==> config.mk <==
export PLATFORM = ihp-sg13g2
export DESIGN_NAME = seq_restoring_divider
export DESIGN_NICKNAME = d
export VERILOG_FILES = /design/src/rtl/seq_restoring_divider.sv
export SDC_FILE = /design/constraint.sdc
export NUM_CORES = 1
export LEC_CHECK = 0
export ABC_AREA = 1
export BUFFER_PORTS_ARGS = -buffer_cell sg13g2_buf_4
export CAP_MARGIN = 20
export CORE_ASPECT_RATIO = 1.2
export CORE_MARGIN = 20
export CORE_UTILIZATION = 55
export DETAILED_ROUTE_END_ITERATION = 6
export GPL_TIMING_DRIVEN = 0
export PLACE_DENSITY = 0.88
export SLEW_MARGIN = 20
export SYNTH_ARGS = -nofsm -noshare
export SYNTH_HDL_FRONTEND = slang
export SYNTH_SLANG_ARGS = --single-unit
==> constraint.sdc <==
create_clock -name clk -period 2.8 [get_ports clk]
set_input_delay 0.42 -clock clk [delete_from_list [all_inputs] [get_ports clk]]
set_output_delay 0.42 -clock clk [all_outputs]
set_load 0.01 [all_outputs]
==> src/rtl/seq_restoring_divider.sv <==
// Sequential unsigned restoring divider.
// One trial subtraction per clock. Operands are captured on an accepted start.
// Divide-by-zero is flagged without iterating. All outputs are registered.
module seq_restoring_divider #(
    parameter int WIDTH = 8
) (
    input  logic             clk,
    input  logic             rst_n,
    input  logic             start,
    input  logic [WIDTH-1:0] dividend,
    input  logic [WIDTH-1:0] divisor,
    output logic             busy,
    output logic             done,
    output logic [WIDTH-1:0] quotient,
    output logic [WIDTH-1:0] remainder,
    output logic             div_by_zero
);

    localparam int CW = $clog2(WIDTH + 1);

    typedef enum logic [1:0] {
        S_IDLE = 2'd0,
        S_RUN  = 2'd1,
        S_DONE = 2'd2
    } state_t;

    state_t           state_q, state_d;
    logic [WIDTH-1:0] r_q, r_d;
    logic [WIDTH-1:0] q_q, q_d;
    logic [WIDTH-1:0] d_q, d_d;
    logic [CW-1:0]    count_q, count_d;
    logic [WIDTH-1:0] quot_q, quot_d;
    logic [WIDTH-1:0] rem_q, rem_d;
    logic             dbz_q, dbz_d;
    logic             busy_q, busy_d;
    logic             done_q, done_d;

    logic [WIDTH-1:0] r_shifted;
    logic [WIDTH:0]   trial;

    // Trial subtraction on the left-shifted partial remainder.
    // The partial remainder never exceeds the dividend prefix consumed so far,
    // so the shifted value always fits in WIDTH bits.
    always_comb begin
        r_shifted = {r_q[WIDTH-2:0], q_q[WIDTH-1]};
        trial     = {1'b0, r_shifted} - {1'b0, d_q};
    end

    // Next-state and next-output logic for the IDLE/RUN/DONE controller.
    always_comb begin
        state_d = state_q;
        r_d     = r_q;
        q_d     = q_q;
        d_d     = d_q;
        count_d = count_q;
        quot_d  = quot_q;
        rem_d   = rem_q;
        dbz_d   = dbz_q;
        busy_d  = busy_q;
        done_d  = 1'b0;

        case (state_q)
            // DONE accepts a new request just like IDLE, enabling back-to-back use.
            S_IDLE, S_DONE: begin
                busy_d  = 1'b0;
                state_d = S_IDLE;
                if (start) begin
                    if (divisor != '0) begin
                        state_d = S_RUN;
                        r_d     = '0;
                        q_d     = dividend;
                        d_d     = divisor;
                        count_d = CW'(WIDTH);
                        busy_d  = 1'b1;
                    end else begin
                        state_d = S_DONE;
                        quot_d  = '1;
                        rem_d   = dividend;
                        dbz_d   = 1'b1;
                        done_d  = 1'b1;
                    end
                end
            end

            S_RUN: begin
                // No borrow: keep the difference and shift in a 1; else restore.
                r_d     = trial[WIDTH] ? r_shifted : trial[WIDTH-1:0];
                q_d     = {q_q[WIDTH-2:0], ~trial[WIDTH]};
                count_d = count_q - CW'(1);
                if (count_q == CW'(1)) begin
                    state_d = S_DONE;
                    busy_d  = 1'b0;
                    done_d  = 1'b1;
                    quot_d  = q_d;
                    rem_d   = r_d;
                    dbz_d   = 1'b0;
                end
            end

            default: begin
                state_d = S_IDLE;
                busy_d  = 1'b0;
            end
        endcase
    end

    // State and output registers; reset aborts any operation in flight.
    always_ff @(posedge clk or negedge rst_n) begin
        if (!rst_n) begin
            state_q <= S_IDLE;
            r_q     <= '0;
            q_q     <= '0;
            d_q     <= '0;
            count_q <= '0;
            quot_q  <= '0;
            rem_q   <= '0;
            dbz_q   <= 1'b0;
            busy_q  <= 1'b0;
            done_q  <= 1'b0;
        end else begin
            state_q <= state_d;
            r_q     <= r_d;
            q_q     <= q_d;
            d_q     <= d_d;
            count_q <= count_d;
            quot_q  <= quot_d;
            rem_q   <= rem_d;
            dbz_q   <= dbz_d;
            busy_q  <= busy_d;
            done_q  <= done_d;
        end
    end

    assign busy        = busy_q;
    assign done        = done_q;
    assign quotient    = quot_q;
    assign remainder   = rem_q;
    assign div_by_zero = dbz_q;

endmodule

==> ihp-sg13g2_excerpts/config.mk <==
# Some lines of ihp-sg13g2/config.mk
# A value set with ?= is a default, which the design's own settings replace.
export DONT_USE_CELLS += \
sg13g2_lgcp_1 \
sg13g2_sighold \
sg13g2_slgcp_1 \
sg13g2_dfrbp_2
export MIN_ROUTING_LAYER    ?= Metal2
export MAX_ROUTING_LAYER    ?= Metal5
==> ihp-sg13g2_excerpts/tech.lef <==
# Some lines of ihp-sg13g2/lef/sg13g2_tech.lef
LAYER Metal2
  TYPE ROUTING ;
  DIRECTION VERTICAL ;
  PITCH 0.48 ;
  WIDTH 0.20 ;
END Metal2
LAYER Metal3
  TYPE ROUTING ;
  DIRECTION HORIZONTAL ;
  PITCH 0.42 ;
  WIDTH 0.20 ;
END Metal3
LAYER Metal4
  TYPE ROUTING ;
  DIRECTION VERTICAL ;
  PITCH 0.48 ;
  WIDTH 0.20 ;
END Metal4
LAYER Metal5
  TYPE ROUTING ;
  DIRECTION HORIZONTAL ;
  PITCH 0.42 ;
  WIDTH 0.20 ;
END Metal5
# Some lines of ihp-sg13g2/lef/sg13g2_stdcell.lef
SITE CoreSite
  CLASS CORE ;
  SIZE 0.48 BY 3.78 ;
END CoreSite
==> ihp-sg13g2_excerpts/setRC.tcl <==
# Some lines of ihp-sg13g2/setRC.tcl
# Resistance in kohm and capacitance in pF, per um of wire. Final timing uses extracted values instead.
set_layer_rc -layer Metal2 -resistance 2.53519E-03 -capacitance 1.69121E-04
set_layer_rc -layer Metal3 -resistance 1.54329E-03 -capacitance 1.82832E-04
set_layer_rc -layer Metal4 -resistance 6.31424E-04 -capacitance 1.66454E-04
set_layer_rc -layer Metal5 -resistance 6.84051E-04 -capacitance 8.57431E-05
set_wire_rc -signal -resistance 2.07259E-03 -capacitance 1.73072E-04
set_wire_rc -clock -resistance 2.48603E-03 -capacitance 1.44812E-04
==> ihp-sg13g2_excerpts/cells.lib <==
/* Parts of the Liberty data used for synthesis and timing (excerpt, values as in the source). It
   holds, for a selection of cell families, the type with the most instances after synthesis of run
   1. It also covers part of the worst setup path after layout of run 1. Some of that path's arcs
   have their delay table, in full. Other cells, attributes and tables are omitted. */
/* ihp-sg13g2/lib/sg13g2_stdcell_typ_1p20V_25C.lib */
library (sg13g2_stdcell_typ_1p20V_25C) {
  delay_model : table_lookup;
  capacitive_load_unit (1,pf);
  leakage_power_unit : "1pW";
  time_unit : "1ns";
  voltage_unit : "1V";
  input_threshold_pct_fall : 50;
  input_threshold_pct_rise : 50;
  nom_temperature : 25;
  nom_voltage : 1.2;
  output_threshold_pct_fall : 50;
  output_threshold_pct_rise : 50;
  slew_lower_threshold_pct_fall : 20;
  slew_lower_threshold_pct_rise : 20;
  slew_upper_threshold_pct_fall : 80;
  slew_upper_threshold_pct_rise : 80;
  operating_conditions (sg13g2_stdcell_typ_1p20V_25C) {
    process : 1;
    temperature : 25;
    voltage : 1.2;
  }
  lu_table_template (TIMING_DELAY_7x7ds1) {
    variable_1 : input_net_transition;
    variable_2 : total_output_net_capacitance;
  }
  cell (sg13g2_buf_1) {
    area : 7.2576;
    pin (X) {
      direction : "output";
      function : "A";
      max_capacitance : 0.3;
      timing () {
        related_pin : "A";
        timing_sense : positive_unate;
        timing_type : combinational;
        cell_fall (TIMING_DELAY_7x7ds1) {
          index_1 ("0.0186, 0.0966, 0.174, 0.3294, 0.6408, 1.263, 2.5074");
          index_2 ("0.001, 0.0234, 0.039, 0.0648, 0.108, 0.18, 0.3");
          values ( \
            "0.0526983, 0.107891, 0.142774, 0.200168, 0.296146, 0.455843, 0.722237", \
            "0.0854813, 0.142136, 0.177085, 0.234525, 0.330515, 0.491617, 0.756459", \
            "0.105421, 0.163464, 0.198522, 0.256115, 0.352066, 0.511884, 0.778005", \
            "0.132725, 0.194589, 0.229552, 0.287209, 0.383192, 0.54323, 0.809102", \
            "0.16867, 0.237272, 0.27227, 0.32979, 0.425438, 0.585066, 0.851331", \
            "0.212305, 0.292907, 0.329177, 0.387075, 0.482603, 0.641712, 0.908017", \
            "0.262584, 0.362418, 0.402889, 0.463657, 0.559591, 0.719389, 0.985341" \
          );
        }
      }
    }
    pin (A) {
      direction : "input";
      capacitance : 0.00226339;
    }
  }
  cell (sg13g2_dfrbpq_1) {
    area : 48.9888;
    cell_leakage_power : 510.516;
    pin (Q) {
      direction : "output";
      function : "IQ";
      max_capacitance : 0.3;
    }
    pin (CLK) {
      direction : "input";
      capacitance : 0.00276968;
    }
    pin (D) {
      direction : "input";
      capacitance : 0.00141962;
    }
    pin (RESET_B) {
      direction : "input";
      capacitance : 0.00508666;
    }
    ff (IQ,IQN) {
      clear : "RESET_B'";
      clocked_on : "CLK";
      next_state : "D";
    }
  }
  cell (sg13g2_inv_1) {
    area : 5.4432;
    cell_leakage_power : 63.0032;
    pin (Y) {
      direction : "output";
      function : "!(A)";
      max_capacitance : 0.3;
    }
    pin (A) {
      direction : "input";
      capacitance : 0.00286745;
    }
  }
  cell (sg13g2_nand2_1) {
    area : 7.2576;
    cell_leakage_power : 81.2456;
    pin (Y) {
      direction : "output";
      function : "!(A*B)";
      max_capacitance : 0.3;
      timing () {
        related_pin : "B";
        timing_sense : negative_unate;
        timing_type : combinational;
        cell_fall (TIMING_DELAY_7x7ds1) {
          index_1 ("0.0186, 0.0966, 0.174, 0.3294, 0.6408, 1.263, 2.5074");
          index_2 ("0.001, 0.0234, 0.039, 0.0648, 0.108, 0.18, 0.3");
          values ( \
            "0.0350609, 0.128175, 0.191859, 0.297118, 0.473446, 0.766725, 1.25585", \
            "0.0596944, 0.16506, 0.229528, 0.335047, 0.5114, 0.805367, 1.2942", \
            "0.0739712, 0.196359, 0.264002, 0.370969, 0.547623, 0.84148, 1.33094", \
            "0.0923331, 0.247586, 0.323694, 0.43819, 0.618674, 0.913244, 1.40263", \
            "0.116725, 0.327295, 0.421046, 0.55329, 0.750662, 1.05624, 1.54838", \
            "0.151386, 0.445147, 0.56843, 0.735453, 0.970356, 1.31214, 1.83084", \
            "0.202186, 0.606791, 0.781096, 1.00635, 1.30755, 1.72415, 2.31785" \
          );
        }
      }
    }
    pin (A) {
      direction : "input";
      capacitance : 0.00288593;
    }
    pin (B) {
      direction : "input";
      capacitance : 0.00297812;
    }
  }
  cell (sg13g2_nor2_1) {
    area : 7.2576;
    cell_leakage_power : 82.9235;
    pin (Y) {
      direction : "output";
      function : "!(A+B)";
      max_capacitance : 0.3;
      timing () {
        related_pin : "B";
        timing_sense : negative_unate;
        timing_type : combinational;
        cell_fall (TIMING_DELAY_7x7ds1) {
          index_1 ("0.0186, 0.0966, 0.174, 0.3294, 0.6408, 1.263, 2.5074");
          index_2 ("0.001, 0.0234, 0.039, 0.0648, 0.108, 0.18, 0.3");
          values ( \
            "0.0219387, 0.0737406, 0.108211, 0.165142, 0.260506, 0.419373, 0.68405", \
            "0.0431965, 0.119781, 0.157191, 0.215366, 0.310773, 0.469518, 0.734276", \
            "0.0545436, 0.154157, 0.198188, 0.261703, 0.359724, 0.518755, 0.783124", \
            "0.0688692, 0.205559, 0.262306, 0.339533, 0.449556, 0.615191, 0.880689", \
            "0.0873237, 0.280785, 0.358076, 0.459941, 0.597672, 0.790102, 1.0737", \
            "0.10902, 0.384406, 0.495475, 0.63532, 0.822689, 1.06863, 1.40788", \
            "0.131103, 0.515321, 0.67762, 0.882984, 1.14255, 1.48329, 1.92656" \
          );
        }
      }
    }
    pin (A) {
      direction : "input";
      capacitance : 0.00304068;
    }
    pin (B) {
      direction : "input";
      capacitance : 0.00291906;
    }
  }
  cell (sg13g2_o21ai_1) {
    area : 9.072;
    cell_leakage_power : 126.64;
    pin (Y) {
      direction : "output";
      function : "!((A1+A2)*B1)";
      max_capacitance : 0.3;
    }
    pin (A1) {
      direction : "input";
      capacitance : 0.00337155;
    }
    pin (A2) {
      direction : "input";
      capacitance : 0.0033406;
    }
    pin (B1) {
      direction : "input";
      capacitance : 0.00320963;
    }
  }
}
Yosys cells after proc, flatten, opt, wreduce, memory -nomap -nowiden:

Cells that the tools add are included.

* add/sub/neg operators: 2
* muxes and demuxes: 33
* reductions and logical operators: 7
* bitwise gates (word level): 1
* equal/unequal tests: 7

Operator list (count)
* $mux 8: 9
* $pmux 8 s2: 3
* $mux 7: 2
* $pmux 7 s2: 1
* $sub 8x8->9: 1
* $mux 1: 8
* $mux 4: 2
* $ne 2x2->1 const B: 4
* $pmux 4 s2: 1
* $reduce_bool 8->1: 1
* $mux 2: 3
* $pmux 1 s2: 3
* $reduce_and 3->1: 2
* $eq 4x1->1 const B: 1
* $pmux 2 s2: 1
* $reduce_and 4->1: 1
* $sub 4x1->4 const B: 1
* $eq 2x1->1 const B: 1
* $eq 2x2->1 const B: 1
* $logic_not 2->1: 1
* $reduce_bool 2->1: 1
* $reduce_or 2->1: 1
* $not 1->1: 1

* register bits after elaboration: 48
* input bits: 19
* output and inout port bits: 19
* word-level logic and storage cells: 60

Longest topological paths before layout:

Gate-level depths: netlist of run 1.

* depth after elaboration: 4
* mapped depth: 16
* mapped depth without buffers: 16

Worst setup path after synthesis of run 1:

OpenSTA, ideal clock, no wires.

* kind: flip-flop to flip-flop
* start: reg d_q[0]
* end: reg rem_q[1], in the netlist remainder[1]
* cell stages (with the launch flop): 16
* path slack: 1.418 ns
* clock period less this slack: 1.382 ns
* required time: 2.680 ns
* buffers on the path: 0
* arrival time: 1.262 ns
* setup time: 0.120 ns
* cells stage by stage: dfrbpq_1 -> inv_4 -> nor2_2 -> o21ai_1 -> nand2_1 -> nand2_2 -> nand2_2 -> nand2_2 -> nand2_2 -> nand3_1 -> nand3_1 -> nand3_1 -> nand2_2 -> nand3_1 -> nand3_1 -> nor2b_1

* word-level cells in the longest chain between the ends: 4

Ends and longest elaborated chain
* start, declared: RTL line 30 `logic [WIDTH-1:0] d_q, d_d;`
* start signal, assigned: RTL line 113 `d_q <= '0;`
* start signal, assigned: RTL line 124 `d_q <= d_d;`
* $sub 8x8->9: RTL line 46 `trial = {1'b0, r_shifted} - {1'b0, d_q};`
* $mux 8: RTL line 87 `r_d = trial[WIDTH] ? r_shifted : trial[WIDTH-1:0];`
* $mux 8: RTL line 90 `if (count_q == CW'(1)) begin`
* $pmux 8 s2: RTL line 62 `case (state_q)`
* end signal, assigned: RTL line 127 `rem_q <= rem_d;`
* end, declared: RTL line 33 `logic [WIDTH-1:0] rem_q, rem_d;`

No other way between the ends. The select of a mux whose other input is x is not followed.
A chain may end at the register's enable or synchronous reset.

Cells and area after synthesis of run 1, for the excerpt's cell types:

Instances and area
* dfrbpq_1: count 47, area 2302.5 sq um
* nand2_1: count 31, area 225.0 sq um
* inv_1: count 31, area 168.7 sq um
* o21ai_1: count 24, area 217.7 sq um
* nor2_1: count 22, area 159.7 sq um
* buf_1: count 6, area 43.5 sq um
* types not in the excerpt (19): count 102, area 1040.9 sq um
* all cells: count 263, area 4158.1 sq um

Worst setup path after layout of run 1, arc by arc:

Loads are pin plus wire capacitance. Wire resistance can move a delay away from a plain table lookup.

* kind: flip-flop to flip-flop
* clock arrival at the launching flip-flop: 0.2228 ns

Arc by arc
* dfrbpq_1: timing arc CLK -> Q, edge in and out rise -> rise, wire delay to the input 0.0000 ns, input slew 0.0448 ns, fanout 2, output load 0.0083 pF, cell delay 0.1902 ns
* inv_1: timing arc A -> Y, edge in and out rise -> fall, wire delay to the input 0.0000 ns, input slew 0.0436 ns, fanout 2, output load 0.0073 pF, cell delay 0.0433 ns
* nor2_1: timing arc B -> Y, edge in and out fall -> rise, wire delay to the input 0.0000 ns, input slew 0.0324 ns, fanout 4, output load 0.0239 pF, cell delay 0.1771 ns
* inv_2: timing arc A -> Y, edge in and out rise -> fall, wire delay to the input 0.0001 ns, input slew 0.2084 ns, fanout 3, output load 0.0150 pF, cell delay 0.0812 ns
* buf_1: timing arc A -> X, edge in and out fall -> fall, wire delay to the input 0.0001 ns, input slew 0.0586 ns, fanout 8, output load 0.0346 pF, cell delay 0.1502 ns
* a21oi_1: timing arc B1 -> Y, edge in and out fall -> rise, wire delay to the input 0.0002 ns, input slew 0.1124 ns, fanout 2, output load 0.0066 pF, cell delay 0.1113 ns
* nor2_1: timing arc B -> Y, edge in and out rise -> fall, wire delay to the input 0.0000 ns, input slew 0.0917 ns, fanout 2, output load 0.0132 pF, cell delay 0.0825 ns
* buf_1: timing arc A -> X, edge in and out fall -> fall, wire delay to the input 0.0001 ns, input slew 0.0750 ns, fanout 8, output load 0.0394 pF, cell delay 0.1678 ns
* inv_1: timing arc A -> Y, edge in and out fall -> rise, wire delay to the input 0.0002 ns, input slew 0.1271 ns, fanout 2, output load 0.0091 pF, cell delay 0.0788 ns
* nand2_1: timing arc B -> Y, edge in and out rise -> fall, wire delay to the input 0.0001 ns, input slew 0.0626 ns, fanout 2, output load 0.0095 pF, cell delay 0.0869 ns
* inv_1: timing arc A -> Y, edge in and out fall -> rise, wire delay to the input 0.0001 ns, input slew 0.0712 ns, fanout 7, output load 0.0286 pF, cell delay 0.1282 ns
* buf_2: timing arc A -> X, edge in and out rise -> rise, wire delay to the input 0.0003 ns, input slew 0.1247 ns, fanout 3, output load 0.0154 pF, cell delay 0.1248 ns
* buf_1: timing arc A -> X, edge in and out rise -> rise, wire delay to the input 0.0001 ns, input slew 0.0452 ns, fanout 8, output load 0.0410 pF, cell delay 0.1757 ns
* a21oi_1: timing arc B1 -> Y, edge in and out rise -> fall, wire delay to the input 0.0006 ns, input slew 0.1720 ns, fanout 1, output load 0.0044 pF, cell delay 0.0706 ns
* a21oi_1: timing arc A2 -> Y, edge in and out fall -> rise, wire delay to the input 0.0000 ns, input slew 0.0598 ns, fanout 1, output load 0.0030 pF, cell delay 0.0821 ns

* arrival time: 1.9757 ns
* required time: 2.9057 ns
* path slack: 0.9300 ns

==> impl_metrics.tcl, run 1 <==
set metrics [dict create \
    finalSetupViolCount 0 \
    finalMaxSlewViolations 0 \
    ys_seq_area_share_pct 55.37 \
    metal3WireLength_um 3227 \
    max-vdd-ir-drop_mv 7.639 \
    pwr-share-clk_pct 9.3 \
    critPathBufInv 8 \
    tritoncts "built" \
    grt_pass1_vias 2046 \
    vias 2073 \
    post-route-period-util_pct 66.79 \
    rsz0062_at_grt "false" \
    grt.overflow.total 0 \
    num_rows 24 \
    max_clock_freq_mhz 534.7 \
    p_switching_mw 0.9183 \
    end_kind "flip-flop" \
    p_comb_share_pct 39.3 \
    drt_iter0_markers 108 \
    ctsHoldBuffers 0 \
    r2r_cells 14 \
    worstHoldPathCells 2 \
    status "finished, final reports clean" \
    nWellTaps 0 \
    slowest_stage "dfrbpq_1" \
    setup_tns_ns 0 \
    htreeDepth 3 \
    wl_metal2_um 4594 \
    drt-wirelength-per-cell_um 25.83 \
    root_buffer "buf_4" \
    cts-buffers-inserted 9 \
    crit_arrival_ns 1.98 \
    skew_ns 0.007576 \
    internal-power_mw 1.930 \
    drt_first_pass_iters 4 \
    cts.sinks 47 \
    hold_path_class "flip-flop to flip-flop" \
    fillers 344 \
    worstPathCellList "inv_1 > nor2_1 > inv_2 > buf_1 > a21oi_1 > nor2_1 > buf_1 > inv_1 > nand2_1 > inv_1 > buf_2 > buf_1 > a21oi_1 > a21oi_1" \
    critPathRequiredTime_ns 2.91 \
    start_util_pct 57.88 \
    worstReg2RegEnd "remainder[0]" \
    wl_metal4_um 578 \
    grt_max_degree 9 \
    rr_startpoint "busy" \
    clkSlewWorstSetupHoldPaths_ns 0.05 \
    p_leak_nw 170.9 \
    grt_pass1_wl_um 13610 \
    cts_max_path_buffers 2 \
    sw_frac_of_total_pct 32.24 \
    avgSynthCellArea_um2 15.81 \
    clock_latency_ns 0.23 \
    pin_count 38 \
    drv_fanout 0 \
    wirelength_um 8472 \
    numPortBuffers 37 \
    tightestPinTransition_ns 0.3109 \
    postRouteAntennaNets 0 \
    dp_hpwl_um 6637 \
    max_stage_delay_ns 0.19 \
    ys_types 25 \
    critPathKind "flip-flop to flip-flop" \
    cap_viol_max_count 0 \
    min_period_ns 1.870 \
    cts_setup_buffers 0 \
    hold_viol_final 0 \
    cp-start-kind "flip-flop" \
    hp-start "quotient[2]" \
    synthCells 263 \
    yosysWarnings 1 \
    avgViaCountPerCell 6.320 \
    gp_congestion 0.5137 \
    share_seq_of_total_power_pct 51.4 \
    die_area_um2 16150 \
    antenna_found_initial 0 \
    core_area_um2 7185 \
    die_h_um 135.3 \
    diodes 0 \
    dieWidth_um 119.4 \
    synth_area_um2 4159 \
    holdPathEnd "quotient[2]" \
    fin_area_um2 4962 \
    crit_fanout 8 \
    regToRegSetupSlack_ns 0.93 \
    cts_resized 0 \
    p_per_area_nw_per_um2 574.1 \
    drive_above_1_share_pct 17.99 \
    cp_top_family "buffers and inverters" \
    nNetsFinal 348 \
    synth_nets 282 \
    slew_headroom_pct 87.60 \
    syn_to_final_growth_pct 19.33 \
    drc 0 \
    grt_usage_pct 7.803 \
    synth-seq-cells 47 \
    place_area_um2 4826 \
]
[per-layer routing]
layer | share of wire [%] | track usage, %
Metal2 | 54 | 21.82
Metal5 | 0.85 | 0
Metal4 | 6.8 | 0.2717
Metal3 | 38 | 10.68
[worst max path at each step]
stage	endpoint	start	cells past startpoint	slack [ns]
2_1_floorplan	remainder[1]	d_q[0]	15	1.42
3_3_place_gp	count_q[0]	divisor[6]	8	1.17
3_5_place_dp	remainder[0]	busy	14	0.96
4_1_cts	remainder[0]	busy	14	0.94
5_1_grt	remainder[0]	busy	14	0.78
6_report	remainder[0]	busy	14	0.93
[power by group through the flow]
stage,sequential [mW],combinational [mW],clock [mW]
after floorplan,1.46,0.678,0
after global placement,1.46,1.02,0
after detailed placement,1.47,1.10,0
after CTS,1.46,1.12,0.269
after global routing,1.48,1.24,0.292
final,1.46,1.12,0.266
[flip-flops by register name, indices dropped and copies added (netlist names)]
signal	flops
r_q	7
quotient	8
div_by_zero	1
q_q	8
state_q	1
remainder	8
done	1
busy	1
d_q	8
count_q	4
[synthesized netlist by cell type]
cell type	count	area (um2)
nand3_1	30	272.2
xnor2_1	5	72.58
dfrbpq_1	47	2302
xor2_1	4	58.06
buf_1	6	43.55
and2_1	1	9.072
buf_2	1	9.072
o21ai_1	24	217.7
nor4_1	2	21.77
nor2_1	22	159.7
mux2_1	1	18.14
a221oi_1	1	14.52
nand4_1	1	10.89
nand2_2	5	54.43
nor2_2	2	21.77
nor2b_1	14	127.0
nand2b_1	6	54.43
inv_4	2	21.77
inv_2	2	14.52
nand2_1	31	225.0
inv_1	31	168.7
buf_4	1	14.52
a21oi_1	9	81.65
a21o_1	1	12.70
a22oi_1	14	151.9
[cell families (layout without fill, tap and decap cells)]
logic type	count (synthesis)	after routing	share of synthesized area, %
AO/OA/AOI/OAI	49	49	11.51
multiplexers	1	1	0.4364
XOR/XNOR	9	9	3.142
AND/OR/NAND/NOR	114	114	23.00
buffers and inverters	43	108	6.545
flip-flops	47	47	55.37
[metrics by stage]
step	utilization, %	setup slack, ns	hold slack (ns)	power, mW	cells
after CTS	69.07	0.9414	0.3101	2.847	328
after global placement	65.35	1.174	0.2844	2.481	300
final	69.07	0.9300	0.3056	2.849	328
after floorplan	-	1.418	0.2701	2.143	263
after global routing	69.07	0.7792	0.3147	3.017	328
after detailed placement	67.17	0.9631	0.2898	2.574	318
[cells in the final DEF, fill, tap and decap left out, types with 9 or more instances in the layout]
master    count
a22oi_1      14
o21ai_1      24
a21oi_1       9
nor2_1       22
dfrbpq_1     47
nand2_1      31
buf_1        24
inv_1        32
nor2b_1      14
buf_4        47
nand3_1      30
[tightest hold or removal path: stages (launching register included)]
cell	delay, ns
dfrbpq_1	0.19
inv_1	0.03
a22oi_1	0.05
[cell type report]
| cell class | instances | area, um2 | share of cell area (%) |
|---|---|---|---|
| Sequential cell | 47 | 2302 | 46.40 |
| Buffer | 8 | 67.13 | 1.353 |
| Timing Repair Buffer | 55 | 667.7 | 13.46 |
| Clock inverter | 1 | 5.443 | 0.1097 |
| Clock buffer | 9 | 130.6 | 2.633 |
| Multi-Input combinational cell | 173 | 1584 | 31.92 |
| Inverter | 35 | 205.0 | 4.132 |
Power figures use the tool's default switching activity.
==> run 2, diff against run 1 <==
==> constraint.sdc (replaced) <==
create_clock -name clk -period 1.93 [get_ports clk]
set_input_delay 0.2895 -clock clk [delete_from_list [all_inputs] [get_ports clk]]
set_output_delay 0.2895 -clock clk [all_outputs]
set_load 0.01 [all_outputs]
==> run 2 against run 1 <==
Against the previous run:
- core utilization increased by 0.051 points
- flip-flop and latch count is the same
- critical path depth stayed put
- setup slack worse by 0.79 ns
- final area about the same
- clock power increased by 45%
- worst hold slack worse by 0.082 ns
- critical path type unchanged
- critical endpoint unchanged
- largest cell class unchanged
==> impl_metrics.tcl, run 2 (same netlist as run 1, synthesis figures left out) <==
set metrics [dict create \
    start_util_pct 57.88 \
    drt-wirelength-per-cell_um 25.85 \
    vias 2054 \
    nNetsFinal 348 \
    regToRegSetupSlack_ns 0.14 \
    clkSlewWorstSetupHoldPaths_ns 0.05 \
    end_kind "flip-flop" \
    antenna_found_initial 0 \
    finalWorstSetupSlack_ns 0.1446 \
    crit_fanout 8 \
    postRouteAntennaNets 0 \
    drt_iter0_markers 144 \
    num_rows 24 \
    crit_arrival_ns 1.89 \
    status "finished, final reports clean" \
    drive_above_1_share_pct 18.29 \
    rr_startpoint "busy" \
    syn_to_final_growth_pct 19.42 \
    skew_ns 0.007596 \
    cp.depth 14 \
    most-common-layout-cells "47 x buf_4, 47 x dfrbpq_1, 32 x inv_1" \
    grt_pass1_vias 2046 \
    worstHoldPathCells 3 \
    max_clock_freq_mhz 560.1 \
    critPathKind "flip-flop to flip-flop" \
    die_h_um 135.3 \
    worstReg2RegEnd "remainder[0]" \
    min_period_ns 1.785 \
    dp_hpwl_um 6637 \
    slowest_stage "dfrbpq_1" \
    critPathBufInv 8 \
    wirelength_um 8480 \
    grt_pass1_wl_um 13610 \
    critPathRequiredTime_ns 2.03 \
    finalMaxSlewViolations 0 \
    cts-buffers-inserted 9 \
    setup_tns_ns 0 \
    avgViaCountPerCell 6.262 \
    grt_max_degree 9 \
    cp-start-kind "flip-flop" \
    rsz0062_at_grt "false" \
    max_stage_delay_ns 0.19 \
    pin_count 38 \
    ctsHoldBuffers 0 \
    gp_congestion 0.5137 \
    final_cells 328 \
    clock_latency_ns 0.23 \
    pre_cts_slack_ns 0.09305 \
    worstPathCellList "inv_1 > nor2_2 > inv_2 > buf_1 > a21oi_1 > nor2_1 > buf_1 > inv_1 > nand2_1 > inv_1 > buf_2 > buf_1 > a21oi_1 > a21oi_1" \
    finalSetupViolCount 0 \
    p_per_area_nw_per_um2 832.4 \
    hold_viol_final 0 \
    fillers 342 \
    slew_headroom_pct 87.70 \
    crit_end "remainder[0]" \
    grt_usage_pct 7.803 \
    cp_top_family "buffers and inverters" \
    diodes 0 \
    hold_path_class "input pin to flip-flop" \
    htreeDepth 3 \
    dp.cells 318 \
    max-vdd-ir-drop_mv 11.09 \
    core_area_um2 7185 \
    cts_setup_buffers 0 \
    r2r_cells 14 \
    p_leak_nw 171.0 \
    numPortBuffers 37 \
    drt_first_pass_iters 4 \
    cts.sinks 47 \
    cts_max_path_buffers 2 \
    tightestPinTransition_ns 0.3083 \
    worstSetupStartpoint "busy" \
    drc 0 \
    dieWidth_um 119.4 \
    root_buffer "buf_4" \
    nWellTaps 0 \
    post-route-period-util_pct 92.51 \
    drv_fanout 0 \
    tritoncts "built" \
    die_area_um2 16150 \
    cap_viol_max_count 0 \
    grt.overflow.total 0 \
]
run 2: changes by cell type in the layout (fill, tap and decap cells not counted):
cell / previous run / this run
nor2_1: 22 / 21
nor2_2: 2 / 3
run 2: how the worst min path moves through the flow:
stage | start | to | slack [ns]
after detailed placement | quotient[2] | quotient[2] | 0.29
after global placement | count_q[3] | count_q[3] | 0.28
after CTS | divisor[2] | d_q[2] | 0.22
after global routing | divisor[2] | d_q[2] | 0.21
after floorplan | count_q[3] | count_q[3] | 0.27
final | divisor[2] | d_q[2] | 0.22
run 2: routing by layer:
metal   GRT usage [%]  routed length (um)
Metal3          10.68                3216
Metal4         0.2717                 489
Metal2          21.82                4720
Metal5              0                  53
run 2: per-stage QoR:
stage	hold WS (ns)	total power [mW]	utilization, %	instance area [um2]
2_1_floorplan	0.2701	3.109	-	4159
3_3_place_gp	0.2844	3.599	65.35	4696
3_5_place_dp	0.2898	3.735	67.17	4826
4_1_cts	0.2169	4.131	69.07	4962
5_1_grt	0.2117	4.381	69.12	4966
6_report	0.2240	4.134	69.12	4966
run 2: area by class of cell:
cell class / instances / area [um2] / area share (%)
clock buffers: 9 / 130.6 / 2.631
plain buffers: 8 / 67.13 / 1.352
clock inverters: 1 / 5.443 / 0.1096
inverters: 35 / 205.0 / 4.129
multi-input cells: 173 / 1588 / 31.97
repair buffers: 55 / 667.7 / 13.45
flip-flops and latches: 47 / 2302 / 46.36
run 2: worst register-to-register path: cells and delay by family, from the launching register on:
kind                   cells  stage delay (ns)
AND/OR/NAND/NOR            3             0.28
flip-flops                 1             0.19
buffers and inverters      8             0.92
AO/OA/AOI/OAI              3             0.26
run 2: repair_timing:
action                     CTS  global route
resized for setup            0             1
hold endpoints to repair     0             0
setup endpoints to repair    0             9
run 2: power by group:
part	switching [mW]	internal, mW	total, mW
clock	0.212	0.173	0.385
sequential	0.179	1.94	2.12
combinational	0.941	0.685	1.63
==> run 3, diff against run 2 <==
--- a/config.mk
+++ b/config.mk
@@ -11,6 +11,7 @@
 export CORE_ASPECT_RATIO = 1.2
 export CORE_MARGIN = 20
 export CORE_UTILIZATION = 55
+export CTS_BUF_LIST = sg13g2_buf_8 sg13g2_buf_16
 export DETAILED_ROUTE_END_ITERATION = 6
 export GPL_TIMING_DRIVEN = 0
 export PLACE_DENSITY = 0.88
==> run 3 against run 2 <==
Against the previous run:
- flip-flop and latch count stayed put
- fmax shrank 1.6%
- cell count unchanged
- worst hold slack gained 0.059 ns
- critical endpoint unchanged
- sequential power barely moved
- setup slack got worse by 0.029 ns
- via count increased by 0.34%
==> impl_metrics.tcl, run 3 (same netlist as run 1, synthesis figures left out) <==
set metrics [dict create \
    drt-wirelength-per-cell_um 25.98 \
    share_seq_of_total_power_pct 49.1 \
    hold_path_class "input pin to flip-flop" \
    grt.overflow.total 0 \
    cp-start-kind "flip-flop" \
    wirelength_um 8520 \
    max_clock_freq_mhz 551.3 \
    avgViaCountPerCell 6.284 \
    start_util_pct 57.88 \
    internal-power_mw 2.979 \
    pin_count 38 \
    crit_fanout 8 \
    postRouteAntennaNets 0 \
    diodes 0 \
    post-route-util_pct 70.25 \
    grt_max_degree 9 \
    nNetsFinal 348 \
    core_area_um2 7185 \
    metal3WireLength_um 3272 \
    grt_pass1_vias 2072 \
    p_comb_share_pct 37.5 \
    vias 2061 \
    numPortBuffers 37 \
    root_buffer "buf_8" \
    dieWidth_um 119.4 \
    layout_commonest_cell "dfrbpq_1" \
    total_power_mw 4.340 \
    wl_metal4_um 402 \
    critPathKind "flip-flop to flip-flop" \
    cts.sinks 47 \
    antenna_found_initial 0 \
    final_cells 328 \
    place_area_um2 4826 \
    die_area_um2 16150 \
    nWellTaps 0 \
    most-common-layout-cells "47 x dfrbpq_1, 38 x buf_4, 32 x inv_1" \
    min_period_ns 1.814 \
    rsz0062_at_grt "false" \
    finalSetupViolCount 0 \
    p_switching_mw 1.361 \
    wl_metal2_um 4846 \
    critPathRequiredTime_ns 1.98 \
    sw_frac_of_total_pct 31.36 \
    setup_tns_ns 0 \
    drc 0 \
    worstPathCellList "inv_1 > nor2_2 > inv_2 > buf_1 > a21oi_1 > nor2_1 > buf_1 > inv_1 > nand2_1 > inv_1 > buf_2 > buf_1 > a21oi_1 > a21oi_1" \
    cts-buffers-inserted 9 \
    cts_setup_buffers 0 \
    drt_iter0_markers 156 \
    drive_above_1_share_pct 18.29 \
    num_rows 24 \
    clkSlewWorstSetupHoldPaths_ns 0.03 \
    tightestPinTransition_ns 0.2974 \
    ctsHoldBuffers 0 \
    tritoncts "built" \
    cap_viol_max_count 0 \
    max-vdd-ir-drop_mv 10.40 \
    fillers 339 \
    die_h_um 135.3 \
    dp_hpwl_um 6637 \
    end_kind "flip-flop" \
    slowest_stage "dfrbpq_1" \
    drt_first_pass_iters 4 \
    max_stage_delay_ns 0.18 \
    grt_pass1_wl_um 13570 \
    pwr-share-clk_pct 13.4 \
    grt_usage_pct 7.796 \
    clock_latency_ns 0.17 \
    gp_congestion 0.5137 \
    status "finished, final reports clean" \
    post-route-period-util_pct 93.99 \
    cts_max_path_buffers 2 \
    finalMaxSlewViolations 0 \
    fin_area_um2 5048 \
    skew_ns 0.003675 \
    syn_to_final_growth_pct 21.38 \
    drv_fanout 0 \
    crit_arrival_ns 1.86 \
    p_leak_nw 168.6 \
    htreeDepth 3 \
    hold_viol_final 0 \
    slew_headroom_pct 88.14 \
    dp.cells 318 \
    p_per_area_nw_per_um2 859.8 \
]
==> run 3: layout make-up <==
type / instances / area, um2 / area share (%)
inverters: 35 / 205.0 / 4.062
multi-input cells: 173 / 1588 / 31.45
clock inverters: 1 / 5.443 / 0.1078
repair buffers: 55 / 667.7 / 13.23
plain buffers: 8 / 67.13 / 1.330
clock buffers: 9 / 212.3 / 4.206
flip-flops and latches: 47 / 2302 / 45.61
==> run 3: through the flow <==
step | hold WS [ns] | setup WS [ns]
after floorplan | 0.2701 | 0.5477
after global placement | 0.2844 | 0.3103
after global routing | 0.2849 | 0.004956
final | 0.2828 | 0.1160
after CTS | 0.2767 | 0.07370
after detailed placement | 0.2898 | 0.09305
==> run 3: worst paths after layout <==
| check | depth (start not counted) | slack, ns | to | from |
|---|---|---|---|---|
| setup / recovery | 14 | 0.12 | remainder[0] | busy |
| hold / removal | 3 | 0.28 | d_q[2] | divisor[2] |
| setup reg to reg | 14 | 0.12 | remainder[0] | busy |
| hold reg to reg | 2 | 0.30 | quotient[2] | quotient[2] |
| max in group asynchronous | 4 | 0.89 | div_by_zero | rst_n |
| min in group asynchronous | 2 | 0.48 | d_q[7] | rst_n |
==> run 3: timing repair <==
item                                   in CTS  in global routing
endpoints found under the hold margin       0                  0
setup endpoints to repair                   0                  9
resized for setup                           0                  1
==> run 3: power by group through the flow <==
| stage | logic (mW) | registers (mW) | clock network (mW) |
|---|---|---|---|
| floorplan | 0.984 | 2.12 | 0 |
| global placement | 1.48 | 2.12 | 0 |
| detailed placement | 1.60 | 2.14 | 0 |
| CTS | 1.62 | 2.13 | 0.592 |
| global route | 1.80 | 2.16 | 0.622 |
| finish | 1.63 | 2.13 | 0.583 |
==> run 3: layer usage <==
metal   global-route usage (%)  vias up  share of wire, %
Metal1                       -     1039                 -
Metal4                  0.3622        0               4.7
Metal5                       0        -                 0
Metal3                   10.66       92                38
Metal2                   21.73      930                57
==> run 3: worst max-delay path, delay by kind of cell, from the launching register on <==
kind            cells  cell delay (ns)
simple gates        3             0.28
buf+inv             8             0.95
compound gates      3             0.26
flops               1             0.18
